## src/rtl/mult_div_pkg.sv

```systemverilog
// ============================================================================
// Module      : mult_div_pkg
// Description : Shared op encodings, FSM state type and default width for the
//               iterative multiply/divide unit.
// Revision    : 1.0 - initial release
// ============================================================================
`default_nettype none

package mult_div_pkg;

    localparam int DEFAULT_WIDTH = 32;

    localparam logic [1:0] OP_MULTU = 2'b00;
    localparam logic [1:0] OP_MULT  = 2'b01;
    localparam logic [1:0] OP_DIVU  = 2'b10;
    localparam logic [1:0] OP_DIV   = 2'b11;

    typedef enum logic [1:0] {
        IDLE = 2'd0,
        RUN  = 2'd1,
        FIX  = 2'd2
    } state_t;

endpackage

`default_nettype wire

```

## src/rtl/mult_div_step.sv

```systemverilog
// ============================================================================
// Module      : mult_div_step
// Description : Combinational single iteration: shift-add multiply step or
//               restoring divide step on a 2*WIDTH working accumulator.
// Revision    : 1.0 - initial release
// ============================================================================
`default_nettype none

module mult_div_step #(
    parameter int WIDTH = 32
) (
    input  logic               is_div,
    input  logic [2*WIDTH-1:0] acc,
    input  logic [WIDTH-1:0]   opnd,
    output logic [2*WIDTH-1:0] acc_next,
    output logic               q_bit
);

    logic [WIDTH:0]     w_sum;
    logic [WIDTH:0]     w_diff;
    logic [2*WIDTH-1:0] w_acc_mul;
    logic [2*WIDTH-1:0] w_acc_div;

    // Multiply: {partial product, remaining multiplier bits}, LSB first.
    assign w_sum     = {1'b0, acc[2*WIDTH-1:WIDTH]} + (acc[0] ? {1'b0, opnd} : '0);
    assign w_acc_mul = {w_sum, acc[WIDTH-1:1]};

    // Divide: {partial remainder, dividend/quotient}; the quotient bit is
    // left as zero here and merged by the caller through q_bit.
    assign w_diff    = acc[2*WIDTH-1:WIDTH-1] - {1'b0, opnd};
    assign w_acc_div = w_diff[WIDTH] ? {acc[2*WIDTH-2:0], 1'b0}
                                     : {w_diff[WIDTH-1:0], acc[WIDTH-2:0], 1'b0};

    assign acc_next = is_div ? w_acc_div : w_acc_mul;
    assign q_bit    = is_div & ~w_diff[WIDTH];

endmodule

`default_nettype wire

```

## src/rtl/mult_div_unit.sv

```systemverilog
// ============================================================================
// Module      : mult_div_unit
// Description : Fixed-latency iterative MULT/MULTU/DIV/DIVU engine writing the
//               architectural HI/LO registers, with MTHI/MTLO write ports.
// Revision    : 1.0 - initial release
// ============================================================================
`default_nettype none

module mult_div_unit
    import mult_div_pkg::*;
#(
    parameter int WIDTH = DEFAULT_WIDTH,
    parameter int CNT_W = 6
) (
    input  logic             clk,
    input  logic             rst_n,
    input  logic             start,
    input  logic [1:0]       op,
    input  logic [WIDTH-1:0] A,
    input  logic [WIDTH-1:0] B,
    input  logic             hi_we,
    input  logic             lo_we,
    input  logic [WIDTH-1:0] wdata,
    output logic             busy,
    output logic             done,
    output logic             div_by_zero,
    output logic [WIDTH-1:0] hi,
    output logic [WIDTH-1:0] lo
);

    state_t             r_state;
    state_t             w_state_next;
    logic [CNT_W-1:0]   r_cnt;
    logic [2*WIDTH-1:0] r_acc;
    logic [WIDTH-1:0]   r_opnd;
    logic [WIDTH-1:0]   r_a_orig;
    logic               r_is_div;
    logic               r_neg_res;
    logic               r_neg_rem;
    logic               r_dbz;
    logic [WIDTH-1:0]   r_hi;
    logic [WIDTH-1:0]   r_lo;
    logic               r_done;
    logic               r_dbz_pulse;

    logic               w_is_signed;
    logic               w_a_neg;
    logic               w_b_neg;
    logic [WIDTH-1:0]   w_a_mag;
    logic [WIDTH-1:0]   w_b_mag;
    logic [2*WIDTH-1:0] w_acc_next;
    logic               w_q_bit;
    logic [2*WIDTH-1:0] w_prod;
    logic [WIDTH-1:0]   w_quo;
    logic [WIDTH-1:0]   w_rem;

    assign w_is_signed = op[0];
    assign w_a_neg     = w_is_signed & A[WIDTH-1];
    assign w_b_neg     = w_is_signed & B[WIDTH-1];
    assign w_a_mag     = w_a_neg ? (~A + 1'b1) : A;
    assign w_b_mag     = w_b_neg ? (~B + 1'b1) : B;

    mult_div_step #(
        .WIDTH    (WIDTH)
    ) u_step (
        .is_div   (r_is_div),
        .acc      (r_acc),
        .opnd     (r_opnd),
        .acc_next (w_acc_next),
        .q_bit    (w_q_bit)
    );

    assign w_prod = r_neg_res ? (~r_acc + 1'b1) : r_acc;
    assign w_quo  = r_neg_res ? (~r_acc[WIDTH-1:0] + 1'b1) : r_acc[WIDTH-1:0];
    assign w_rem  = r_neg_rem ? (~r_acc[2*WIDTH-1:WIDTH] + 1'b1) : r_acc[2*WIDTH-1:WIDTH];

    always_ff @(posedge clk or negedge rst_n) begin
        if (!rst_n) begin
            r_state <= IDLE;
        end else begin
            r_state <= w_state_next;
        end
    end

    always_comb begin
        w_state_next = r_state;
        case (r_state)
            IDLE:    if (start) w_state_next = RUN;
            RUN:     if (r_cnt == '0) w_state_next = FIX;
            FIX:     w_state_next = IDLE;
            default: w_state_next = IDLE;
        endcase
    end

    always_ff @(posedge clk or negedge rst_n) begin
        if (!rst_n) begin
            r_cnt       <= '0;
            r_acc       <= '0;
            r_opnd      <= '0;
            r_a_orig    <= '0;
            r_is_div    <= 1'b0;
            r_neg_res   <= 1'b0;
            r_neg_rem   <= 1'b0;
            r_dbz       <= 1'b0;
            r_hi        <= '0;
            r_lo        <= '0;
            r_done      <= 1'b0;
            r_dbz_pulse <= 1'b0;
        end else begin
            r_done      <= 1'b0;
            r_dbz_pulse <= 1'b0;
            case (r_state)
                IDLE: begin
                    // MTHI/MTLO land first; an accepted start's result overwrites later.
                    if (hi_we) r_hi <= wdata;
                    if (lo_we) r_lo <= wdata;
                    if (start) begin
                        r_cnt     <= CNT_W'(WIDTH - 1);
                        r_is_div  <= op[1];
                        r_neg_res <= w_a_neg ^ w_b_neg;
                        r_neg_rem <= w_a_neg;
                        r_dbz     <= op[1] & (B == '0);
                        r_a_orig  <= A;
                        r_opnd    <= op[1] ? w_b_mag : w_a_mag;
                        r_acc     <= op[1] ? {{WIDTH{1'b0}}, w_a_mag}
                                           : {{WIDTH{1'b0}}, w_b_mag};
                    end
                end
                RUN: begin
                    r_acc <= w_acc_next | {{(2*WIDTH-1){1'b0}}, w_q_bit};
                    if (r_cnt != '0) r_cnt <= r_cnt - 1'b1;
                end
                FIX: begin
                    r_done <= 1'b1;
                    if (!r_is_div) begin
                        r_hi <= w_prod[2*WIDTH-1:WIDTH];
                        r_lo <= w_prod[WIDTH-1:0];
                    end else if (r_dbz) begin
                        r_hi        <= r_a_orig;
                        r_lo        <= '1;
                        r_dbz_pulse <= 1'b1;
                    end else begin
                        r_hi <= w_rem;
                        r_lo <= w_quo;
                    end
                end
                default: ;
            endcase
        end
    end

    assign busy        = (r_state != IDLE);
    assign done        = r_done;
    assign div_by_zero = r_dbz_pulse;
    assign hi          = r_hi;
    assign lo          = r_lo;

endmodule

`default_nettype wire

```

## config.mk

```make
export PLATFORM = ihp-sg13g2
export DESIGN_NAME = mult_div_unit
export DESIGN_NICKNAME = d
export VERILOG_FILES = /design/src/rtl/mult_div_pkg.sv /design/src/rtl/mult_div_step.sv /design/src/rtl/mult_div_unit.sv
export SDC_FILE = /design/constraint.sdc
export NUM_CORES = 1
export LEC_CHECK = 0
export BUFFER_PORTS_ARGS = -buffer_cell sg13g2_buf_2
export CAP_MARGIN = 20
export CORE_MARGIN = 24
export CORE_UTILIZATION = 30
export CTS_CLUSTER_SIZE = 8
export DETAILED_ROUTE_END_ITERATION = 8
export GPL_ROUTABILITY_DRIVEN = 0
export PLACE_DENSITY_LB_ADDON = 0.08
export SLEW_MARGIN = 20
export SYNTH_ARGS = -nofsm -noshare
export SYNTH_HDL_FRONTEND = slang
export SYNTH_HIERARCHICAL = 1
export SYNTH_SLANG_ARGS = --single-unit
export TNS_END_PERCENT = 50
```

## constraint.sdc

```tcl
create_clock -name clk -period 2.9 [get_ports clk]
set_input_delay 0.435 -clock clk [delete_from_list [all_inputs] [get_ports clk]]
set_output_delay 0.435 -clock clk [all_outputs]
set_load 0.03 [all_outputs]
```

==> results of run 1 <==
==> cells in the mapped netlist (3+ instances only) <==
| master | number |
|---|---|
| sg13g2_xnor2_1 | 160 |
| sg13g2_nor2_2 | 4 |
| sg13g2_dfrbpq_1 | 206 |
| sg13g2_buf_4 | 19 |
| sg13g2_nor2_1 | 170 |
| sg13g2_mux2_1 | 106 |
| sg13g2_nand2_1 | 227 |
| sg13g2_nand2b_1 | 104 |
| sg13g2_buf_8 | 17 |
| sg13g2_buf_2 | 28 |
| sg13g2_nand4_1 | 30 |
| sg13g2_or4_1 | 16 |
| sg13g2_a21oi_1 | 223 |
| sg13g2_buf_1 | 178 |
| sg13g2_or2_1 | 33 |
| sg13g2_nand3_1 | 56 |
| sg13g2_or3_1 | 14 |
| sg13g2_nor3_1 | 52 |
| sg13g2_nor4_2 | 4 |
| sg13g2_nor4_1 | 17 |
| sg13g2_inv_1 | 127 |
| sg13g2_a21o_1 | 36 |
| sg13g2_nor3_2 | 6 |
| sg13g2_nand3b_1 | 7 |
| sg13g2_and2_1 | 50 |
| sg13g2_o21ai_1 | 291 |
| sg13g2_a22oi_1 | 104 |
| sg13g2_and3_1 | 13 |
| sg13g2_a221oi_1 | 47 |
| sg13g2_nand2b_2 | 3 |
| sg13g2_xor2_1 | 80 |
| sg13g2_nor2b_1 | 30 |
==> repair_timing <==
| item | CTS | global route |
|---|---|---|
| setup buffers | 78 | 14 |
| gates cloned | 0 | 0 |
| resized for setup | 50 | 18 |
| endpoints found under the setup margin | 33 | 33 |
| pin swaps | 41 | 14 |
==> layer usage <==
layer   track usage (%)  vias up
Metal4            0.141        4
Metal3             17.9      438
Metal5                0        -
Metal1                -     9591
Metal2             22.1     9247
==> power by group through the flow <==
stage | registers, mW | clock network [mW] | logic (mW)
finish | 6.82 | 2.63 | 11.9
global route | 6.98 | 2.76 | 13.1
CTS | 6.84 | 2.65 | 11.7
detailed placement | 6.85 | 0 | 11.1
global placement | 6.86 | 0 | 11.1
floorplan | 6.64 | 0 | 7.54
==> per-stage QoR <==
stage                     hold WS, ps  setup TNS, ps  util [%]  worst slack (ps)  power, mW
after floorplan                   255          -23.1         -             -14.0       14.2
after global placement            271          -9690      33.0              -384       18.0
after detailed placement          271         -12600      33.0              -481       18.0
after CTS                         278          -8920      35.2              -312       21.1
after global routing              292         -21450      35.3              -720       22.8
final                             273         -14050      35.3              -470       21.4
==> registers in the layout (all words and copies together) (netlist names), 2 cells and up <==
signal and cells:
r_cnt 6, hi 32, lo 32, r_state 2, r_acc 64, r_opnd 32
r_a_orig 32
==> cell type report <==
| cell class | count | area, um^2 | share of cell area [%] |
|---|---|---|---|
| clock buffer | 33 | 1500 | 3.94 |
| multi-input combinational | 1889 | 19900 | 52.5 |
| sequential | 206 | 10100 | 26.6 |
| clock inverter | 1 | 7.26 | 0.0191 |
| timing repair buffer | 703 | 5700 | 15.0 |
| inverter | 131 | 728 | 1.92 |
==> kinds of logic after synthesis <==
group           after synthesis  synth area share [%]
compound gates              703                  21.2
xor+xnor                    240                  10.6
buf+inv                     375                  9.26
flops                       206                  30.7
mux                         106                  5.86
simple gates                840                  22.3
==> worst max-delay path by stage <==
stage | start | end | slack, ps | cells after the start
after floorplan | r_acc[32]$_DFFE_PN0P_ | r_acc[62]$_DFFE_PN0P_ | -10 | 22
after global placement | r_acc[0]$_DFFE_PN0P_ | r_acc[63]$_DFFE_PN0P_ | -380 | 24
after detailed placement | r_acc[0]$_DFFE_PN0P_ | r_acc[63]$_DFFE_PN0P_ | -480 | 23
after CTS | r_opnd[0]$_DFFE_PN0P_ | r_acc[39]$_DFFE_PN0P_ | -310 | 25
after global routing | r_acc[32]$_DFFE_PN0P_ | r_acc[40]$_DFFE_PN0P_ | -720 | 25
final | r_acc[32]$_DFFE_PN0P_ | r_acc[39]$_DFFE_PN0P_ | -470 | 27
==> Implementation_results.wiki, run 1 <==
{| class="wikitable"
! Metric !! Value
|-
| Outcome || complete, but fails checks
|-
| Failing checks || negative setup slack
|-
| Metal2 routed wirelength after detailed routing || 53800 um
|-
| Die Wd || 379 um
|-
| Max-fanout violation count || 0
|-
| Ratio of routed vias to standard cells || 6.51
|-
| Tap cell instance count || 0
|-
| Class of the most critical hold timing path || reg2reg
|-
| Buffers and inverters on the worst path || 8
|-
| Antenna Violating Nets Remaining || 0
|-
| Number of max-cap violations || 0
|-
| Arrival time worst endpoint || 3530 ps
|-
| Pwr per Cell Area || roughly 560 nW/um^2
|-
| Net switching component of the power || 8.91 mW
|-
| Worst hold path endpoint || r_cnt[5]$_DFFE_PN0P_
|-
| Register area share after synthesis || 30.7%
|-
| Overall fraction of global-route tracks in use || 9.94%
|-
| Commonest cells after routing, fill and taps aside || 477 x sg13g2_buf_1, 291 x sg13g2_o21ai_1, 226 x sg13g2_nand2_1
|-
| Number of standard-cell rows in the floorplan || 86
|-
| Clock period minus final worst setup slack || 3370 ps
|-
| Biggest area consumer among synthesized cells || sg13g2_dfrbpq_1
|-
| Syn Nets || about 2.6k
|-
| CP dominant cell by count || sg13g2_a22oi_1
|-
| Fill cell instance count of the final layout || roughly 7.3k
|-
| Max Fanout on Critical Path || 5
|-
| CTS tree || built
|-
| CP endpoint kind || flop
|-
| Critical path type || reg2reg
|-
| Top layer used by detailed routing || Metal5
|-
| Final Setup Violations || 33
|-
| DPL Wire Length || between 90000 and 100000 um
|-
| Clock latency of the later-clocked register in the worst-skew pair || 280 ps
|-
| Number of clock sinks seen by CTS || 206
|-
| Post-layout instance area || 38000 um^2
|-
| Mapped cell area || around 33000 um^2
|-
| Slew of the pin with the lowest slew margin || between 700 and 800 ps
|-
| Leading cell type in the layout, fill and taps excluded || sg13g2_buf_1
|-
| Post-route worst setup slack || -470 ps
|-
| Main flop type after synthesis || sg13g2_dfrbpq_1
|-
| Path depth of the worst reg2reg path || 27
|-
| Seq cells post-synth || around 210
|-
| Via count of the first global-routing pass || 19.6k
|-
| Detailed-routed wire length on Metal3 || 55700 um
|-
| Starting density of the core || a little under a third
|-
| Stage delay of the slowest cell on the critical path || 200 ps
|-
| Fin cells || 2963
|-
| Clock network fraction of design power || roughly an eighth
|-
| Largest delay share family, worst path || compound AO/OA/AOI/OAI gates
|-
| DRC Markers || 0
|-
| Synth Area per Inst || 13.3 um^2
|-
| Final number of hold-violating endpoints || 0
|-
| Syn. warnings || 4
|-
| Instance area after placement || 35500 um^2
|-
| Max-slew violation count || 0
|-
| Core box area || 108000 um^2
|-
| Vias post-DR || between 15k and 20k
|-
| WL/cell || 38.0 um
|-
| Length of the first detailed-routing pass in iterations || 5
|-
| Clock edge transition at the registers on the reported setup and hold paths || 30 ps
|-
| Total overflow reported by the global router || 0
|-
| Final period util || 116%
|-
| Mapped Cells || between 2k and 2.5k
|-
| Wire length on Metal4 || 3140 um
|-
| Area added between synthesis and finish || 15.7%
|-
| Maximum count of clock buffers along a single path || 3
|-
| Initial DRC count || 1151
|-
| Fraction of final layout cells with drive strength greater than 1 || 11.4%
|-
| End of the worst register-to-register path || r_acc[39]$_DFFE_PN0P_
|-
| Antenna cells || 0
|-
| Total CTS buffers || 31
|-
| Die area || ~140000 um^2
|-
| Count of different cell masters after synthesis || 38
|-
| Die outline height || 379 um
|-
| Cell count after placement || 2844
|-
| Global-route wire length before repair || 159000 um
|-
| Unrepaired setup endpoints after global routing || true
|-
| Antenna violations before repair || 0
|-
| Clock root buffer || sg13g2_buf_16
|-
| Internal Dissipation || 12.4 mW
|-
| Kind of launch point of the worst setup path || flop
|-
| Switching part of the total power || between 40% and 50%
|-
| Internal reg-to-reg setup slack || -470 ps
|-
| Worst-case headroom to the max-slew limit || 71.8%
|-
| Critical path data required time || just over 3000 ps
|-
| Crit Reg-Reg Startpoint || r_acc[32]$_DFFE_PN0P_
|-
| Layout Nets || slightly above 3k
|-
| Leakage || 4480 nW
|-
| Hold Buf Count CTS || 0
|-
| I/O pin cnt || 170
|-
| Worst-case clock skew || 14.3 ps
|-
| Yosys top cell area share || 30.7%
|-
| Fmax || about 300 MHz
|-
| Final Routed Wirelength || between 100000 and 150000 um
|-
| Logic gate share of total power || a little under three fifths
|-
| Worst vdd ir || 13.8 mV
|-
| Sequential fraction of design power || 31.9%
|-
| Maximum number of pins on one net before global-route repair || 9
|-
| Total number of H-tree levels || 2
|-
| WHS Path Cells || 1
|-
| Beginning of the worst hold path || r_cnt[5]$_DFFE_PN0P_
|-
| Count of buffers inserted at the top-level ports || 169
|-
| Critical Path Slowest Stage Cell || sg13g2_dfrbpq_2
|-
| Top area cells in the synthesized netlist || sg13g2_dfrbpq_1 31%, sg13g2_o21ai_1 8.0%, sg13g2_xnor2_1 7.1%
|}
(Power assumes the default switching activity.)
==> run 2: changes to the inputs <==
ABC_AREA = 1   (was default)
CORE_UTILIZATION = 40   (was 30)
RECOVER_POWER = 25   (was default)
==> run 2 against run 1 <==
  * The run still ends with negative setup slack unresolved
  * Core utilization is 17 points higher
  * Via count rose by 14%
  * Setup slack got worse by 320 ps
  * Highest routed layer unchanged
  * Global-route usage up 3.8 points
  * Design area up 3.2%
  * Combinational power up 13%
  * Hold slack worse by 17 ps
  * Routed wire length down 3.5%
  * Non-clock buffer count up 353
  * Critical path depth rose by 14
  * Synthesized cell count is 2.6% higher
  * First-iteration DRC count up 33%
==> Implementation_results.wiki, run 2 <==
{| class="wikitable"
! Metric !! Value
|-
| Outcome || complete, but fails checks
|-
| Failing checks || negative setup slack
|-
| Top area cells in the synthesized netlist || sg13g2_dfrbpq_1 33%, sg13g2_o21ai_1 9.1%, sg13g2_nand2_1 8.8%
|-
| Max FFs per register || 64
|-
| Tap cell instance count || 0
|-
| Worst-case headroom to the max-slew limit || approximately four fifths
|-
| DPL Wire Length || 82600 um
|-
| Syn. warnings || 4
|-
| Total overflow reported by the global router || 0
|-
| Maximum number of pins on one net before global-route repair || 9
|-
| Number of clock sinks seen by CTS || between 200 and 250
|-
| Antenna cells || 0
|-
| Syn Nets || between 2k and 3k
|-
| Area added between synthesis and finish || 28.9%
|-
| Clock edge transition at the registers on the reported setup and hold paths || approximately 30 ps
|-
| Top register by number of flip-flops || r_acc
|-
| Max Fanout on Critical Path || 7
|-
| Stage delay of the slowest cell on the critical path || 240 ps
|-
| Length of the first detailed-routing pass in iterations || 5
|-
| Maximum count of clock buffers along a single path || 3
|-
| Count of buffers inserted at the top-level ports || 169
|-
| Critical path type || reg2reg
|-
| Critical Path Slowest Stage Cell || sg13g2_dfrbpq_2
|-
| Number of standard-cell rows in the floorplan || 72
|-
| Via count of the first global-routing pass || 21.7k
|-
| CP endpoint kind || flop
|-
| Die Wd || ~320 um
|-
| Pwr per Cell Area || 582 nW/um^2
|-
| DRC Markers || 0
|-
| Die area || about 100000 um^2
|-
| CTS tree || built
|-
| Worst-case clock skew || 13.7 ps
|-
| Unrepaired setup endpoints after global routing || true
|-
| Core box area || 75000 um^2
|-
| Count of different cell masters after synthesis || 33
|-
| Final Setup Violations || 33
|-
| Initial DRC count || 1530
|-
| Final period util || 127%
|-
| Overall fraction of global-route tracks in use || 13.7%
|-
| Vias post-DR || 22.1k
|-
| Post-synthesis share of cell area spent on and, or, nand and nor gates || 29.7%
|-
| WL/cell || 31.1 um
|-
| Antenna violations before repair || 0
|-
| Fill cell instance count of the final layout || ~4.5k
|-
| Commonest cells after routing, fill and taps aside || 848 x sg13g2_buf_1, 326 x sg13g2_nand2_1, 305 x sg13g2_o21ai_1
|-
| Combinational family with the most area after synthesis || simple AND/OR/NAND/NOR gates
|-
| Kind of launch point of the worst setup path || flop
|-
| Class of the most critical hold timing path || reg2reg
|-
| CP dominant cell by count || sg13g2_buf_1
|-
| Number of max-cap violations || 0
|-
| Mapped Cells || 2534
|-
| Main flop type after synthesis || sg13g2_dfrbpq_1
|-
| Worst vdd ir || 16.7 mV
|-
| Clock latency of the later-clocked register in the worst-skew pair || 330 ps
|-
| Die outline height || approximately 320 um
|-
| Slew of the pin with the lowest slew margin || 456 ps
|-
| WHS Path Cells || 1
|-
| Final Routed Wirelength || roughly 110000 um
|-
| Post-layout util || a little over half
|-
| Leading cell type in the layout, fill and taps excluded || sg13g2_buf_1
|-
| Count leader, synth || sg13g2_nand2_1
|-
| Fmax || 271 MHz
|-
| Post-route worst setup slack || -790 ps
|-
| Final number of hold-violating endpoints || 0
|-
| Path depth of the worst reg2reg path || 41
|-
| Global-route wire length before repair || 163000 um
|-
| Seq cells post-synth || 206
|-
| Hold Buf Count CTS || 0
|-
| Total number of H-tree levels || 2
|-
| Leading post-synthesis cells by instance count || 369 x sg13g2_nand2_1, 305 x sg13g2_o21ai_1, 304 x sg13g2_inv_1, 263 x sg13g2_a21oi_1, 215 x sg13g2_nor2_1
|-
| Register area share after synthesis || around 33%
|-
| Antenna Violating Nets Remaining || 0
|-
| PnR Total Power || between 20 and 25 mW
|-
| Arrival time worst endpoint || between 3000 and 4000 ps
|-
| Clock period minus final worst setup slack || 3690 ps
|-
| Ratio of routed vias to standard cells || 6.31
|-
| Synthesized-area fraction occupied by ao, oa, aoi and oai cells || 22.3%
|-
| XOR/XNOR Fraction of Synth Area || ~4.5%
|-
| Fraction of final layout cells with drive strength greater than 1 || 11.6%
|-
| I/O pin cnt || 170
|-
| Proportion of synthesized area in mux cells || 0.418%
|-
| Max-fanout violation count || 0
|-
| Clock root buffer || sg13g2_buf_8
|-
| Max-slew violation count || 0
|-
| Leakage || 2420 nW
|-
| Mapped cell area || 30400 um^2
|-
| Yosys top cell area share || 33.2%
|-
| Synth Area per Inst || 12.0 um^2
|-
| Biggest area consumer among synthesized cells || sg13g2_dfrbpq_1
|-
| Starting density of the core || 40.5%
|-
| Total CTS buffers || 31
|-
| Layout Nets || 3596
|-
| Critical path data required time || slightly above 3000 ps
|}
-- run 2: changes by cell type in the layout (fill, tap and decap cells not counted), sizes merged, moves of 36 or more --
| cell | delta |
|---|---|
| a21oi | +41 |
| xor2 | -61 |
| a221oi | -47 |
| mux2 | -99 |
| buf | +353 |
| nand2b | -43 |
| xnor2 | -85 |
| nand2 | +181 |
| and2 | -40 |
| nand3b | +36 |
| inv | +185 |
| nor2b | +36 |
| nor2 | +53 |
| nand3 | +107 |
-- run 2: worst max-delay path: cells and delay by family, from the launching register on --
family                 cells  cell delay, ps
buffers and inverters     29            2150
AND/OR/NAND/NOR           11            1090
AO/OA/AOI/OAI              1              50
flip-flops                 1             240
-- run 2: report_power, final --
group / internal (mW) / switching [mW]
sequential: 5.80 / 1.08
combinational: 5.81 / 7.66
clock: 1.52 / 0.909
total: 13.1 / 9.65
-- run 2: final cells by class --
type	instances	area [um^2]	share of cell area, %
clock inverters	2	10.9	0.0278
flip-flops and latches	206	10100	25.8
inverters	315	1750	4.46
clock buffers	33	1390	3.54
repair buffers	1056	8300	21.2
multi-input cells	1883	17600	45.0
-- run 2: per-layer routing --
layer,wire [um],track usage (%),vias up
Metal4,12000,3.94,30
Metal2,50100,31.6,10200
Metal1,-,-,10500
Metal3,46400,20.8,1275
Metal5,112,0,-
-- run 2: repair_timing --
action / CTS / global route
setup buffers: 575 / 22
setup endpoints to repair: 33 / 49
gates resized for setup: 52 / 46
pin swaps: 28 / 27
-- run 2: path summary, 6_finish.rpt --
| kind | endpoint | slack [ps] | start |
|---|---|---|---|
| max in group asynchronous | r_a_orig[31]$_DFFE_PN0P_ | 1360 | rst_n |
| min in group asynchronous | r_acc[16]$_DFFE_PN0P_ | 710 | rst_n |
| setup / recovery | r_acc[42]$_DFFE_PN0P_ | -790 | r_acc[0]$_DFFE_PN0P_ |
| setup reg to reg | r_acc[42]$_DFFE_PN0P_ | -790 | r_acc[0]$_DFFE_PN0P_ |
| hold / removal | r_state[1]$_DFFE_PN0P_ | 260 | r_cnt[5]$_DFFE_PN0P_ |
| hold reg to reg | r_state[1]$_DFFE_PN0P_ | 260 | r_cnt[5]$_DFFE_PN0P_ |
-- run 2: metrics by stage --
step                worst slack [ps]  area (um^2)  hold WS, ps  std cells  TNS, ps
detailed placement              -492        33800          252       2975   -13690
finish                          -790        39200          256       3495   -19700
global route                    -937        39200          273       3495   -27390
global placement                -423        33800          249       2975   -10940
CTS                             -325        39600          259       3580    -9370
floorplan                      -54.9        30500          235       2534    -54.9
-- run 2: kinds of logic after synthesis --
logic type | count (synthesis)
muxes | 7
and+or+nand+nor | 1068
buffers and inverters | 445
AOI/OAI and AO/OA | 714
xor gates and xnor gates | 94
DFF | 206
==> run 3: changes to the inputs <==
clock period = 4.2 ns   (was 2.9 ns; I/O delays follow)
==> run 3 against run 2 <==
  * The run now ends clean
  * Cell count down 19%
  * Combinational power shrank 55%
  * Via count shrank 16%
  * Sequential cell count stayed put
  * Core utilization down 7.4 points
  * Fmax decreased by 2.5%
  * Non-clock buffer count fell by 671
  * Clock power fell by 30%
  * Setup slack better by 1200 ps
  * Largest cell class unchanged
  * Highest routed layer unchanged
==> Implementation_results.wiki, run 3 (synthesized netlist as in run 2, its figures left out) <==
{| class="wikitable"
! Metric !! Value
|-
| Outcome || complete, no violations
|-
| Layout Nets || 2925
|-
| Top register by number of flip-flops || r_acc
|-
| Total CTS buffers || 31
|-
| Unrepaired setup endpoints after global routing || false
|-
| Total Negative Setup Slacks || 0 ps
|-
| Switching part of the total power || a little over two fifths
|-
| Total number of H-tree levels || 2
|-
| Maximum number of pins on one net before global-route repair || 9
|-
| Critical path type || reg2reg
|-
| Fraction of final layout cells with drive strength greater than 1 || a little under a tenth
|-
| Pwr per Cell Area || 375 nW/um^2
|-
| Critical path data required time || roughly 4400 ps
|-
| Length of the first detailed-routing pass in iterations || 5
|-
| CP endpoint kind || flop
|-
| Vias post-DR || between 15k and 20k
|-
| Final Routed Wirelength || roughly 95000 um
|-
| Number of clock sinks seen by CTS || 206
|-
| DRC Markers || 0
|-
| Leakage || 2710 nW
|-
| Internal Dissipation || 7.25 mW
|-
| Antenna Violating Nets Remaining || 0
|-
| Clock root buffer || sg13g2_buf_8
|-
| Final period util || 90.1%
|-
| Commonest cells after routing, fill and taps aside || 369 x sg13g2_nand2_1, 306 x sg13g2_inv_1, 305 x sg13g2_o21ai_1
|-
| Kind of launch point of the worst setup path || flop
|-
| I/O pin cnt || 170
|-
| Clock edge transition at the registers on the reported setup and hold paths || roughly 30 ps
|-
| Class of the most critical hold timing path || reg2reg
|-
| Cell count after placement || 2786
|-
| Final number of hold-violating endpoints || 0
|-
| Sequential fraction of design power || 38.0%
|-
| Worst vdd ir || 13.1 mV
|-
| Worst-case headroom to the max-slew limit || 76.9%
|-
| Detailed-routed wire length on Metal3 || 43900 um
|-
| Max FFs per register || between 60 and 70
|-
| Tap cell instance count || 0
|-
| Max-slew violation count || 0
|-
| Antenna violations before repair || 0
|-
| DPL Wire Length || 80300 um
|-
| Net switching component of the power || 5.33 mW
|-
| Worst-case clock skew || 10.3 ps
|-
| Clock network fraction of design power || 13.4%
|-
| Number of standard-cell rows in the floorplan || slightly above 70
|-
| Overall fraction of global-route tracks in use || 11.7%
|-
| Clock period minus final worst setup slack || 3780 ps
|-
| Post-layout util || 44.8%
|-
| Clock latency of the later-clocked register in the worst-skew pair || 320 ps
|-
| Global-route wire length before repair || 138000 um
|-
| Worst Setup Slack post-DPL || 423 ps
|-
| Antenna cells || 0
|-
| Fmax || roughly 260 MHz
|-
| WL/cell || 33.7 um
|-
| Leading cell type in the layout, fill and taps excluded || sg13g2_nand2_1
|-
| Post-route worst setup slack || 417 ps
|-
| CTS tree || built
|-
| Critical Path Slowest Stage Cell || sg13g2_dfrbpq_1
|-
| Core box area || 75000 um^2
|-
| Arrival time worst endpoint || 3970 ps
|-
| Fin cells || 2824
|-
| Die outline height || 324 um
|-
| Die area || 105000 um^2
|-
| Metal2 routed wirelength after detailed routing || 46400 um
|-
| PnR Total Power || 12.6 mW
|-
| Max-fanout violation count || 0
|-
| Logic gate share of total power || 48.6%
|-
| Slew of the pin with the lowest slew margin || 580 ps
|-
| Stage delay of the slowest cell on the critical path || 250 ps
|-
| Die Wd || between 300 and 400 um
|-
| Starting density of the core || 40.5%
|-
| Initial DRC count || 1522
|-
| Wire length on Metal4 || 4780 um
|-
| Max Fanout on Critical Path || 6
|-
| Number of max-cap violations || 0
|-
| Maximum count of clock buffers along a single path || 3
|-
| Area added between synthesis and finish || 10.5%
|-
| Via count of the first global-routing pass || 18.1k
|-
| Ratio of routed vias to standard cells || 6.59
|-
| Final Setup Violations || 0
|-
| Total overflow reported by the global router || 0
|-
| Count of buffers inserted at the top-level ports || ~170
|}
==> run 3: metrics by stage <==
stage          area [um^2]  hold slack (ps)
4_1_cts              33600              249
6_report             33600              251
2_1_floorplan        30400              235
3_5_place_dp         32200              244
5_1_grt              33600              257
3_3_place_gp         32200              243
==> run 3: repair_timing <==
action / in CTS / in global routing
endpoints found under the hold margin: 0 / 0
gates resized for setup: 0 / 2
setup endpoints to repair: 0 / 6
setup buffers: 0 / 3
hold buffers: 0 / 0
==> run 3: final timing paths <==
path	startpoint	end	slack, ps	depth (start not counted)
min in group asynchronous	rst_n	r_cnt[5]$_DFFE_PN0P_	830	2
max	r_acc[0]$_DFFE_PN0P_	r_acc[63]$_DFFE_PN0P_	420	38
max reg2reg	r_acc[0]$_DFFE_PN0P_	r_acc[63]$_DFFE_PN0P_	420	38
max in group asynchronous	rst_n	hi[18]$_DFFE_PN0P_	2500	5
min reg2reg	r_cnt[5]$_DFFE_PN0P_	r_state[1]$_DFFE_PN0P_	250	1
min	r_cnt[5]$_DFFE_PN0P_	r_state[1]$_DFFE_PN0P_	250	1
==> run 3: power groups by stage <==
| stage | Sequential, mW | Clock, mW | Combinational [mW] |
|---|---|---|---|
| global placement | 4.81 | 0 | 5.95 |
| CTS | 4.80 | 1.69 | 6.03 |
| global route | 4.90 | 1.76 | 6.80 |
| finish | 4.79 | 1.69 | 6.12 |
| detailed placement | 4.82 | 0 | 6.00 |
| floorplan | 4.68 | 0 | 4.28 |
==> run 3: cell type report <==
cell class / instances / area (um^2)
Multi-Input combinational cell: 1883 / 17300
Inverter: 315 / 1740
Timing Repair Buffer: 385 / 3080
Sequential cell: 206 / 10100
Clock buffer: 33 / 1390
Fill cell: 4846 / 41400
Clock inverter: 2 / 10.9
==> run 3: routing by layer <==
layer   GRT usage (%)  vias up  share of wire, %
Metal5              0        -             0.083
Metal4          0.448        6               5.0
Metal3           19.5      640                46
Metal2           27.6     8753                49
Metal1              -     9202                 -
==> run 3: critical path: cells and delay by family (launching register included) <==
kind,cells,cell delay [ps]
flops,1,250
buf+inv,1,40
compound gates,3,390
simple gates,34,2950
